$ cat src/rtl/uart_pkg.sv
// Shared UART definitions: FSM state type, default clock/line rates and
// the bit-period derivation used by both receive and transmit paths.
// No ports; imported with import uart_pkg::*.
package uart_pkg;

  localparam int unsigned UART_CLK_HZ = 12000000;
  localparam int unsigned UART_BAUD   = 115200;

  typedef enum logic [2:0] {
    IDLE,
    START,
    DATA,
    STOP,
    WAIT_HI
  } uart_state_e;

  // Clocks per bit, rounded to nearest.
  function automatic int unsigned calc_div(input int unsigned clk_hz,
                                           input int unsigned baud);
    return (clk_hz + baud / 2) / baud;
  endfunction

  // Phase count of the bit centre.
  function automatic int unsigned calc_mid(input int unsigned div);
    return div / 2;
  endfunction

endpackage

$ cat src/rtl/sync_2ff.sv
// Purpose: two-flop synchronizer for a single asynchronous input bit.
// Latency: 2 clk cycles from input change (setup met) to q_o.
// Backpressure: none; free-running.
// Ports: clk, rst_n (async active-low), d_i (async input), q_o (synced output).
module sync_2ff #(
  parameter logic RST_VAL = 1'b0
) (
  input  logic clk,
  input  logic rst_n,
  input  logic d_i,
  output logic q_o
);

  logic meta_q, meta_d;
  logic sync_q, sync_d;

  always_comb begin
    meta_d = d_i;
    sync_d = meta_q;
  end

  always_ff @(posedge clk or negedge rst_n) begin
    if (!rst_n) begin
      meta_q <= RST_VAL;
      sync_q <= RST_VAL;
    end else begin
      meta_q <= meta_d;
      sync_q <= sync_d;
    end
  end

  assign q_o = sync_q;

endmodule

$ cat src/rtl/uart_rx_core.sv
// Purpose: 8N1 UART receiver with 3-sample majority vote and a one-entry output holding register.
// Latency: rx falling edge to valid_o = 2 + 9*DIV + M + 2 cycles (992 at 12 MHz / 115200).
// Backpressure: valid/ready; a good byte arriving while the holder is full and not being drained is dropped with overrun_o.
// Ports: clk, rst_n (async active-low), rx (raw pin, idle high), data_o/valid_o/ready_i (byte handshake),
//        frame_err_o, break_o, overrun_o (single-cycle status pulses).
module uart_rx_core
  import uart_pkg::*;
#(
  parameter int unsigned CLK_HZ = UART_CLK_HZ,
  parameter int unsigned BAUD   = UART_BAUD
) (
  input  logic       clk,
  input  logic       rst_n,
  input  logic       rx,
  output logic [7:0] data_o,
  output logic       valid_o,
  input  logic       ready_i,
  output logic       frame_err_o,
  output logic       break_o,
  output logic       overrun_o
);

  localparam int unsigned DIV  = calc_div(CLK_HZ, BAUD);
  localparam int unsigned M    = calc_mid(DIV);
  localparam int          PH_W = $clog2(DIV);

  localparam logic [PH_W-1:0] PH_LAST = PH_W'(DIV - 1);
  localparam logic [PH_W-1:0] PH_S0   = PH_W'(M - 1);
  localparam logic [PH_W-1:0] PH_S1   = PH_W'(M);
  localparam logic [PH_W-1:0] PH_DEC  = PH_W'(M + 1);

  logic rx_s;

  sync_2ff #(.RST_VAL(1'b1)) u_sync (
    .clk   (clk),
    .rst_n (rst_n),
    .d_i   (rx),
    .q_o   (rx_s)
  );

  uart_state_e     state_q, state_d;
  logic [PH_W-1:0] phase_q, phase_d;
  logic [2:0]      idx_q, idx_d;
  logic            done_q, done_d;     // all 8 data bits decided, waiting for the wrap into STOP
  logic [7:0]      shreg_q, shreg_d;
  logic [1:0]      smp_q, smp_d;       // samples taken at phases M-1 and M
  logic [7:0]      data_q, data_d;
  logic            valid_q, valid_d;
  logic            ferr_q, ferr_d;
  logic            brk_q, brk_d;
  logic            ovr_q, ovr_d;

  logic            maj;
  logic            at_dec;
  logic            at_wrap;
  logic [PH_W-1:0] phase_adv;
  logic            good_byte;
  logic            consume;

  // Third sample is the live synced value at phase M+1.
  assign maj       = (smp_q[0] & smp_q[1]) | (smp_q[0] & rx_s) | (smp_q[1] & rx_s);
  assign at_dec    = (phase_q == PH_DEC);
  assign at_wrap   = (phase_q == PH_LAST);
  assign phase_adv = at_wrap ? '0 : phase_q + PH_W'(1);
  assign consume   = valid_q & ready_i;

  always_comb begin
    state_d   = state_q;
    phase_d   = phase_q;
    idx_d     = idx_q;
    done_d    = done_q;
    shreg_d   = shreg_q;
    smp_d     = smp_q;
    ferr_d    = 1'b0;
    brk_d     = 1'b0;
    good_byte = 1'b0;

    if (phase_q == PH_S0) smp_d[0] = rx_s;
    if (phase_q == PH_S1) smp_d[1] = rx_s;

    case (state_q)
      IDLE: begin
        phase_d = '0;
        idx_d   = '0;
        done_d  = 1'b0;
        if (!rx_s) state_d = START;
      end

      START: begin
        phase_d = phase_adv;
        if (at_dec) begin
          if (maj) begin
            state_d = IDLE;
            phase_d = '0;
          end else begin
            state_d = DATA;
            idx_d   = '0;
          end
        end
      end

      DATA: begin
        phase_d = phase_adv;
        if (at_dec) begin
          shreg_d = {maj, shreg_q[7:1]};
          if (idx_q == 3'd7) done_d = 1'b1;
          else               idx_d  = idx_q + 3'd1;
        end
        if (at_wrap && done_q) begin
          state_d = STOP;
          done_d  = 1'b0;
        end
      end

      STOP: begin
        phase_d = phase_adv;
        if (at_dec) begin
          phase_d = '0;
          // Good stop returns to IDLE at the bit centre so a start bit
          // immediately after the stop bit is not missed.
          if (maj) begin
            good_byte = 1'b1;
            state_d   = IDLE;
          end else begin
            ferr_d  = 1'b1;
            brk_d   = (shreg_q == 8'h00);
            state_d = WAIT_HI;
          end
        end
      end

      WAIT_HI: begin
        phase_d = '0;
        if (rx_s) state_d = IDLE;
      end

      default: begin
        state_d = IDLE;
        phase_d = '0;
      end
    endcase
  end

  // Holding register: a new byte may replace the old one only in the
  // cycle the old one is being consumed.
  always_comb begin
    data_d  = data_q;
    valid_d = valid_q;
    ovr_d   = 1'b0;
    if (good_byte) begin
      if (!valid_q || consume) begin
        data_d  = shreg_q;
        valid_d = 1'b1;
      end else begin
        ovr_d = 1'b1;
      end
    end else if (consume) begin
      valid_d = 1'b0;
    end
  end

  always_ff @(posedge clk or negedge rst_n) begin
    if (!rst_n) begin
      state_q <= IDLE;
      phase_q <= '0;
      idx_q   <= '0;
      done_q  <= 1'b0;
      shreg_q <= '0;
      smp_q   <= '0;
      data_q  <= '0;
      valid_q <= 1'b0;
      ferr_q  <= 1'b0;
      brk_q   <= 1'b0;
      ovr_q   <= 1'b0;
    end else begin
      state_q <= state_d;
      phase_q <= phase_d;
      idx_q   <= idx_d;
      done_q  <= done_d;
      shreg_q <= shreg_d;
      smp_q   <= smp_d;
      data_q  <= data_d;
      valid_q <= valid_d;
      ferr_q  <= ferr_d;
      brk_q   <= brk_d;
      ovr_q   <= ovr_d;
    end
  end

  assign data_o      = data_q;
  assign valid_o     = valid_q;
  assign frame_err_o = ferr_q;
  assign break_o     = brk_q;
  assign overrun_o   = ovr_q;

endmodule

$ cat config.mk
export PLATFORM = asap7
export DESIGN_NAME = uart_rx_core
export DESIGN_NICKNAME = d
export VERILOG_FILES = /design/src/rtl/uart_pkg.sv /design/src/rtl/sync_2ff.sv /design/src/rtl/uart_rx_core.sv
export SDC_FILE = /design/constraint.sdc
export NUM_CORES = 1
export LEC_CHECK = 0
export ABC_AREA = 1
export BUFFER_PORTS_ARGS = -buffer_cell BUFx2_ASAP7_75t_R
export CORE_MARGIN = 1
export CORE_UTILIZATION = 40
export CORNER = WC
export DETAILED_ROUTE_END_ITERATION = 10
export GPL_ROUTABILITY_DRIVEN = 0
export GPL_TIMING_DRIVEN = 0
export PLACE_DENSITY = 0.69
export SYNTH_ARGS = -nofsm -noshare
export SYNTH_HDL_FRONTEND = slang
export SYNTH_SLANG_ARGS = --single-unit
$ cat constraint.sdc
# times in ps, capacitances in fF
create_clock -name clk -period 560 [get_ports clk]
set_clock_uncertainty 10 [all_clocks]
set_input_delay 112 -clock clk [delete_from_list [all_inputs] [get_ports clk]]
set_output_delay 112 -clock clk [all_outputs]
set_load 5 [all_outputs]
==> results of run 1 <==
power breakdown:
group	switching, mW	internal (mW)
logic	0.00275	0.000267
clock network	0.0209	0.0184
registers	0.000165	0.0362
total	0.0239	0.0549
stage by stage:
stage | setup slack [ps] | instances | instance area [sq um] | hold WS [ps]
detailed placement | 125 | 327 | 34.8 | 59.3
floorplan | 154 | 250 | 31.9 | 57.2
global route | 94.9 | 335 | 35.6 | 3.98
global placement | 124 | 327 | 34.8 | 58.2
finish | 119 | 335 | 35.6 | 15.1
CTS | 115 | 335 | 35.6 | 10.7
critical path, delay by kind of cell, from the launching register on:
kind | cells | cell delay, ps
DFF | 1 | 128
AOI/OAI and AO/OA | 2 | 41
and+or+nand+nor | 4 | 141
buffers and inverters | 2 | 92
kinds of logic after synthesis:
family / Yosys count
and+or+nand+nor: 76
buffers and inverters: 44
AOI/OAI and AO/OA: 49
other: 1
DFF: 38
xor gates and xnor gates: 5
flip-flops by register name, indices dropped and copies added (netlist names):
| name | cells |
|---|---|
| overrun_o | 1 |
| smp_q | 2 |
| shreg_q | 8 |
| u_sync.q_o | 1 |
| done_q | 1 |
| valid_o | 1 |
| frame_err_o | 1 |
| idx_q | 3 |
| data_o | 8 |
| phase_q | 7 |
| state_q | 3 |
| u_sync.meta_q | 1 |
| break_o | 1 |
per-layer routing:
metal	vias to the layer above	GRT usage [%]	routed length, um
M7	-	0	0
M4	9	1.88	28
M1	741	-	-
M3	58	10.3	206
M6	0	0	0
M5	0	1.24	7
M2	1004	11.3	179
cell usage after synthesis, drive strengths merged:
cell type	count
AND2	5
AND3	3
AND4	2
AO21	9
AOI21	9
AOI211	2
BUF	2
DFFASRHQN	38
INV	42
NAND2	28
NAND3	4
NOR2	30
NOR3	1
OA21	4
OAI21	25
OR3	1
OR4	2
TIEHI	1
XNOR2	1
XOR2	4
cell type report:
cell class / instances / area share (%)
timing repair buffer: 15 / 3.07
clock inverter: 1 / 0.246
sequential: 38 / 40.4
clock buffer: 7 / 2.09
tap: 62 / 5.08
tie: 38 / 4.67
inverter: 42 / 5.36
buffer: 2 / 0.655
multi-input combinational: 130 / 38.4
final timing paths:
path	startpoint	end	slack (ps)	cells after the start
worst max-delay path	state_q[2]	data_o[2]	119	8
worst min-delay path	rx	u_sync.meta_q	15	1
min in group asynchronous	rst_n	data_o[1]	61	1
worst min register to register	u_sync.meta_q	u_sync.q_o	57	1
max in group asynchronous	rst_n	u_sync.q_o	355	1
worst max register to register	state_q[2]	data_o[2]	119	8
==> results.yml, run 1 <==
cts:
  post-cts-setup-buffer-count: 0
  cts-resized-gates: 0
  insertion_delay_ps: 80
  path_clk_slew_ps: 52
  htreeDepth: 2
  cts-root-buf: "BUFx2"
  hold_buffers: 0
  cts_buffers: 5
  clock_path_buffers: 2
  cts_sinks: 38
  cts_tree: "built"
route:
  viasPerCell: 5.41
  totalWireLength_um: 421
  drt_first_pass_iters: 3
  antenna_left: 0
  vias: 1812
  drt_iter0_markers: 18
  drc_errors: 0
  wl_per_cell_um: 1.26
synth:
  yosys.area_share.simple_pct: 24.3
  ys_types: 26
  synth-xor-area-share_pct: 2.65
  synth.area.top_cells: "DFFASRHQNx1, OAI21x1, NOR2x1"
  yosysSeqAreaShare_pct: 47.6
  synth.yosys.warnings: 1
  synth.cell_area_sq_um: 30.3
  syn_avg_cell_area_sq_um: 0.142
  synthCells: 213
  synthAdderAreaFrac_pct: 0
  synth_top_area_share_pct: 47.6
  yosysTopAreaCell: "DFFASRHQNx1"
  synth-compound-area-share_pct: 18.2
  ys_ff_latch: 38
  synth_comb_area_leader: "simple AND/OR/NAND/NOR gates"
sta:
  finalMaxSlewViolations: 0
  rsz0062_at_grt: "no"
  slew-limit-headroom_pct: 20.2
  fin_setup_tns_ps: 0
  fmax_mhz: 2270
  min_period_over_period_pct: 78.7
  setup_viol: 0
  worstMarginPinSlew_ps: 255
  hold_viol: 0
  min_period_ps: 441
final_layout:
  area_growth_pct: 17.7
  area.sequential_sq_um: 14.4
  n_antenna_cell: 0
  drive_above_1_share_pct: 17.2
  fillers: 378
  nNetsFinal: 276
  layout_common_cells: "INVx1, DFFASRHQNx1, TIEHIx1"
  final_util_pct: 49.3
  multi_input_area_sq_um: 13.7
die:
  die_width_um: 10.7
  dieArea_sq_um: 114
  io_pins: 16
  initial_core_util_pct: 41.9
  floorplan.rows: 31
  die_height_um: 10.7
  core_sq_um: 72.3
power:
  power.total_mw: 0.0791
  pwr_density_cell_mw_per_mm2: 2220
  p_leak_nw: 394
  irDropWorstVdd_v: 0.000966
global_routing:
  grt_max_degree: 39
  grt_pass1_vias: 1693
  grt_first_pass_wirelength_um: 747
  track_usage_pct: 5.08
  grt_overflow_total: 0
worst_setup_path:
  end_kind: "register"
  cp_max_fo: 10
  cp-start-kind: "register"
  worst-setup-path-type: "register to register"
  crit_chain: "INVx2, NOR2x1, NAND2x1, NOR2x1, NAND2x1, BUFx3, OAI21x1, OAI21x1"
  crit_slowest_cell: "DFFASRHQNx1"
  required_ps: 601
  worstPathArrival_ps: 481
  slowest_delay_ps: 128
placed_design:
  post-dp-hpwl_um: 328
  io_buffers: 15
min_path:
  hold_class: "input pin to register"
run:
  cap_viol_max_count: 0
status:
  outcome: "completed"
Power figures use the tool's default switching activity.
==> run 2: changes to the inputs <==
--- a/config.mk
+++ b/config.mk
@@ -13,7 +13,7 @@
 export DETAILED_ROUTE_END_ITERATION = 10
 export GPL_ROUTABILITY_DRIVEN = 0
 export GPL_TIMING_DRIVEN = 0
-export PLACE_DENSITY = 0.69
+export PLACE_DENSITY = 0.71
 export SYNTH_ARGS = -nofsm -noshare
 export SYNTH_HDL_FRONTEND = slang
 export SYNTH_SLANG_ARGS = --single-unit
==> constraint.sdc (replaced) <==
# times in ps, capacitances in fF
create_clock -name clk -period 380 [get_ports clk]
set_clock_uncertainty 10 [all_clocks]
set_input_delay 76 -clock clk [delete_from_list [all_inputs] [get_ports clk]]
set_output_delay 76 -clock clk [all_outputs]
set_load 5 [all_outputs]
==> run 2 against run 1 <==
The run now ends with setup timing unresolved. Non-clock buffer count up 38. Cell count up 11%. Critical path type unchanged. Register-to-register slack worse by 120 ps. Clock-buffer cell count unchanged. Fmax up 15%. Die area unchanged. Core utilization up 6.0 points. Sequential power up 47%. Sequential share of layout area down 4.4 points. Largest power group unchanged. Routed wire length up 13%. Design area up 12%.
==> results.yml, run 2 (synthesis results as in run 1) <==
route:
  drt_first_pass_iters: 3
  vias: 2001
  m4WireLength_um: 28
  drt_iter0_markers: 14
  totalWireLength_um: 477
  wl_m2_um: 185
  wl_per_cell_um: 1.28
  wl_m3_um: 255
  antenna_left: 0
  drc_errors: 0
  viasPerCell: 5.36
sta:
  min_period_over_period_pct: 101
  fmax_mhz: 2600
  slew-limit-headroom_pct: 19.3
  worstMarginPinSlew_ps: 258
  layout_setup_ws_ps: -4.66
  fin_setup_tns_ps: -18.2
  rsz0062_at_grt: "yes"
  hold_viol: 0
  setup_viol: 5
  finalMaxSlewViolations: 0
  min_period_ps: 385
final_layout:
  area_growth_pct: 32.0
  drive_above_1_share_pct: 32.5
  n_antenna_cell: 0
  final_util_pct: 55.3
  nNetsFinal: 314
  layout_common_cells: "BUFx2, DFFASRHQNx1, TIEHIx1"
  layout_commonest_cell: "BUFx2"
global_routing:
  grt_max_degree: 39
  grt_first_pass_wirelength_um: 795
  grt_overflow_total: 0
  track_usage_pct: 5.42
  grt_pass1_vias: 1837
min_path:
  hold_class: "input pin to async pin"
worst_setup_path:
  crit_top_cell: "NAND2x2"
  crit_slowest_cell: "DFFASRHQNx1"
  path_buf_inv: 2
  end_kind: "register"
  crit_chain: "BUFx3, NAND2x2, NOR2x1, NAND2x2, NOR2x2, BUFx6f, NAND2x1, OA21x2"
  worst-setup-path-type: "register to register"
  slowest_delay_ps: 115
  cp_max_fo: 5
  cp-start-kind: "register"
  critPathTopFamily: "simple AND/OR/NAND/NOR gates"
  worstPathArrival_ps: 429
  reg2reg_slack_ps: -5
  required_ps: 424
power:
  pwr_density_cell_mw_per_mm2: 2930
  clkPwrFrac_pct: 49.7
  internal-power_mw: 0.0811
  irDropWorstVdd_v: 0.000965
  seqPwrFrac_pct: 45.8
  p_leak_nw: 523
  swShare_pct: 30.3
  power_frac_comb_pct: 4.4
  p_switching_mw: 0.0354
  power.total_mw: 0.117
die:
  die_height_um: 10.7
  initial_core_util_pct: 41.9
  die_width_um: 10.7
  core_sq_um: 72.3
  io_pins: 16
  dieArea_sq_um: 114
  floorplan.rows: 31
run:
  cap_viol_max_count: 0
status:
  outcome: "finished with violations"
  violations: "setup timing"
cts:
  clock_path_buffers: 2
  cts_tree: "built"
  cts_buffers: 5
  path_clk_slew_ps: 58
  cts_sinks: 38
  cts-root-buf: "BUFx2"
  htreeDepth: 2
  insertion_delay_ps: 80
placed_design:
  post-dp-hpwl_um: 327
  post-place-ws_ps: -46.0
  io_buffers: 15
## run 2: changes by cell type in the layout (fill, tap and decap cells not counted), sizes merged
cell,previous run,this run
BUF,24,62
## run 2: worst reg2reg max path: stages (launching register included)
cell	delay [ps]
DFFASRHQNx1	115
BUFx3	44
NAND2x2	18
NOR2x1	23
NAND2x2	32
NOR2x2	27
BUFx6f	36
NAND2x1	18
OA21x2	37
## run 2: cell type report
cell class | count | area (sq um)
inverter | 42 | 2.03
buffer | 2 | 0.292
multi-input combinational | 130 | 14.4
tie | 38 | 1.66
clock buffer | 7 | 0.744
tap | 62 | 1.81
sequential | 38 | 14.4
fill | 349 | 32.4
timing repair buffer | 53 | 4.55
clock inverter | 1 | 0.0875
## run 2: metal layers
metal / global-route usage [%] / share of wire (%) / vias up
M1: - / - / 816
M2: 11.1 / 39 / 1128
M3: 12.0 / 53 / 46
M4: 1.91 / 5.9 / 11
M5: 1.20 / 1.5 / 0
M6: 0 / 0 / 0
M7: 0 / 0 / -
## run 2: power by group through the flow
| stage | clock network, mW | registers (mW) | logic (mW) |
|---|---|---|---|
| final | 0.0582 | 0.0536 | 0.00519 |
| after global routing | 0.0614 | 0.0536 | 0.00566 |
| after floorplan | 0 | 0.0555 | 0.00251 |
| after CTS | 0.0590 | 0.0536 | 0.00497 |
| after global placement | 0 | 0.0555 | 0.00470 |
| after detailed placement | 0 | 0.0555 | 0.00473 |
## run 2: per-stage QoR
stage | std cells | hold WS (ps) | instance area, sq um
floorplan | 250 | 23.2 | 32.0
global placement | 327 | 60.6 | 34.9
detailed placement | 327 | 60.7 | 34.9
CTS | 364 | 2.25 | 38.7
global route | 373 | 23.1 | 40.0
finish | 373 | 23.6 | 40.0
## run 2: worst paths after layout
check                           cells past startpoint     startpoint            end
worst max-delay path                                8     phase_q[3]     shreg_q[6]
worst min-delay path                                1          rst_n      data_o[1]
worst max register to register                      8     phase_q[3]     shreg_q[6]
worst min register to register                      1  u_sync.meta_q     u_sync.q_o
max in group asynchronous                           1          rst_n  u_sync.meta_q
min in group clk                                    3             rx  u_sync.meta_q
## run 2: repair_timing
item	CTS	global route
setup endpoints to repair	30	28
setup buffers	27	8
pin swaps	6	11
resized for setup	12	10
cloned	1	0
endpoints found under the hold margin	1	1
hold buffers	1	1
==> run 3: changes to the inputs <==
--- a/config.mk
+++ b/config.mk
@@ -5,11 +5,11 @@
 export SDC_FILE = /design/constraint.sdc
 export NUM_CORES = 1
 export LEC_CHECK = 0
-export ABC_AREA = 1
 export BUFFER_PORTS_ARGS = -buffer_cell BUFx2_ASAP7_75t_R
 export CORE_MARGIN = 1
 export CORE_UTILIZATION = 40
 export CORNER = WC
+export CTS_CLUSTER_DIAMETER = 40
 export DETAILED_ROUTE_END_ITERATION = 10
 export GPL_ROUTABILITY_DRIVEN = 0
 export GPL_TIMING_DRIVEN = 0
==> run 3 against run 2 <==
The run still ends with setup timing unresolved. Sequential cell count is the same. Critical path depth shrank 1. Total power grew 5.6%. Design area shrank 10%. Area after synthesis shrank 9.2%. Clock power grew 0.7%. Non-clock buffer count shrank 10. Clock-buffer cell count is the same. Global-route usage grew 0.12 points. Routed wire length shrank 1.3%. Sequential share of layout area grew 4.2 points. Critical path type unchanged. Largest cell class unchanged.
==> results.yml, run 3 <==
route:
  viasPerCell: 5.80
  drt_iter0_markers: 2
  drc_errors: 0
  antenna_left: 0
  wl_per_cell_um: 1.45
  drt_first_pass_iters: 2
  vias: 1886
  totalWireLength_um: 471
final_layout:
  stdcell_count: 325
  final_util_pct: 53.6
  fin_area_sq_um: 35.8
  n_antenna_cell: 0
  area_growth_pct: 30.4
  layout_common_cells: "DFFASRHQNx1, TIEHIx1, BUFx2"
  drive_above_1_share_pct: 38.9
  nNetsFinal: 268
placed_design:
  post-place-ws_ps: -69.6
  post-dp-hpwl_um: 313
  placed_area_sq_um: 32.1
  dp_cells: 294
  io_buffers: 15
synth:
  yosysSeqAreaShare_pct: 52.4
  syn_avg_cell_area_sq_um: 0.151
  synth.yosys.warnings: 1
  synth_commonest_cells: "DFFASRHQNx1, INVx1, AND2x2"
  synth.area.top_cells: "DFFASRHQNx1, AOI21x1, AND2x2"
  synth_comb_area_leader: "simple AND/OR/NAND/NOR gates"
  ys_ff_latch: 38
  yosysMostFrequentCell: "DFFASRHQNx1"
  synthCells: 182
  synth-xor-area-share_pct: 1.75
  ys_async_sr_fraction_pct: 100
  yosysTopAreaCell: "DFFASRHQNx1"
  synthAdderAreaFrac_pct: 0.477
  synth-compound-area-share_pct: 14.1
  synth.cell_area_sq_um: 27.5
  yosys.area_share.simple_pct: 24.6
  synth-main-ff-cell: "DFFASRHQNx1"
  ys_types: 30
  synth_top_area_share_pct: 52.4
global_routing:
  grt_pass1_vias: 1753
  grt_max_degree: 39
  grt_overflow_total: 0
  grt_first_pass_wirelength_um: 780
  track_usage_pct: 5.54
cts:
  htreeDepth: 2
  cts_buffers: 5
  insertion_delay_ps: 79
  cts_tree: "built"
  cts-root-buf: "BUFx2"
  path_clk_slew_ps: 54
  clock_path_buffers: 2
  cts_sinks: 38
run:
  cap_viol_max_count: 0
worst_setup_path:
  reg2reg_slack_ps: -59
  startpoint: "phase_q[1]"
  r2r-end: "shreg_q[7]"
  cp_max_fo: 7
  required_ps: 424
  r2r_start: "phase_q[1]"
  crit_end: "shreg_q[7]"
  worst-setup-path-type: "register to register"
  end_kind: "register"
  cp-start-kind: "register"
  worstPathArrival_ps: 483
  ff2ff_path_depth: 7
die:
  die_width_um: 10.3
  core_sq_um: 66.9
  initial_core_util_pct: 41.1
  io_pins: 16
  die_height_um: 10.3
  dieArea_sq_um: 106
  floorplan.rows: 30
sta:
  slew-limit-headroom_pct: 20.7
  min_period_ps: 439
  setup_viol: 33
  holdWs_ps: 30.4
  worstMarginPinSlew_ps: 254
  layout_setup_ws_ps: -59.2
  fin_setup_tns_ps: -1240
  finalMaxSlewViolations: 0
  fmax_mhz: 2280
  rsz0062_at_grt: "yes"
  hold_viol: 0
  min_period_over_period_pct: 116
power:
  irDropWorstVdd_v: 0.00121
  pwr_density_cell_mw_per_mm2: 3450
  power.total_mw: 0.124
  p_leak_nw: 467
min_path:
  hold_class: "input pin to async pin"
status:
  outcome: "finished with violations"
  violations: "setup timing"
==> run 3: changes by cell type after synthesis, moves of 6 or more <==
cell,previous run,this run
AND3x1,3,10
AOI21x1,9,16
INVx1,38,27
OAI21x1,25,1
AO21x1,9,3
NAND2x1,25,10
AND2x2,4,21
NOR2x1,29,6
==> run 3: kinds of logic (layout without fill, tap and decap cells) <==
group,after synthesis,after routing
flops,38,38
compound gates,33,33
other cells,1,38
xor+xnor,3,3
simple gates,72,72
fa+ha+maj,1,1
buf+inv,34,80
==> run 3: final cells by class <==
cell class	count	area, sq um
Inverter	27	1.21
Multi-Input combinational cell	109	12.1
Fill cell	358	31.1
Tap cell	60	1.75
Clock buffer	7	0.773
Tie cell	38	1.66
Sequential cell	38	14.4
Clock inverter	1	0.0729
Timing Repair Buffer	39	3.24
Buffer	6	0.627
==> run 3: worst max-delay path, stage by stage (launching register included) <==
cell and delay [ps]:
DFFASRHQNx1 107, INVx2 21, OR5x1 88, BUFx3 39
OR4x1 60, BUFx6f 37, NAND2x2 16, OA21x2 35
==> run 3: worst min-delay path by stage <==
stage | start | endpoint | cells after the start
global placement | u_sync.meta_q | u_sync.q_o | 1
finish | rst_n | phase_q[1] | 1
global route | rx | u_sync.meta_q | 3
detailed placement | u_sync.meta_q | u_sync.q_o | 1
floorplan | rst_n | u_sync.meta_q | 0
CTS | rx | u_sync.meta_q | 2
==> run 3: repair_timing <==
item | CTS | global route
hold buffers | 1 | 1
hold endpoints to repair | 1 | 1
endpoints found under the setup margin | 32 | 33
gates resized for setup | 8 | 17
pin swaps | 18 | 21
setup buffers | 11 | 11
==> run 3: per-layer routing <==
metal	vias up	routed length [um]	GRT usage, %	part of all wire, %
M1	732	-	-	-
M2	1063	177	12.4	38
M3	79	253	11.1	54
M4	12	29	1.87	6.2
M5	0	10	1.67	2.1
M6	0	0	0	0
M7	-	0	0	0
==> run 3: where the power goes <==
part           internal, mW  total [mW]  switching (mW)  leakage [nW]
Sequential           0.0596      0.0599        0.000260          84.0
Clock                0.0287      0.0586          0.0299          14.3
Combinational      0.000693     0.00512         0.00405           369
Total                0.0890       0.124          0.0342           467
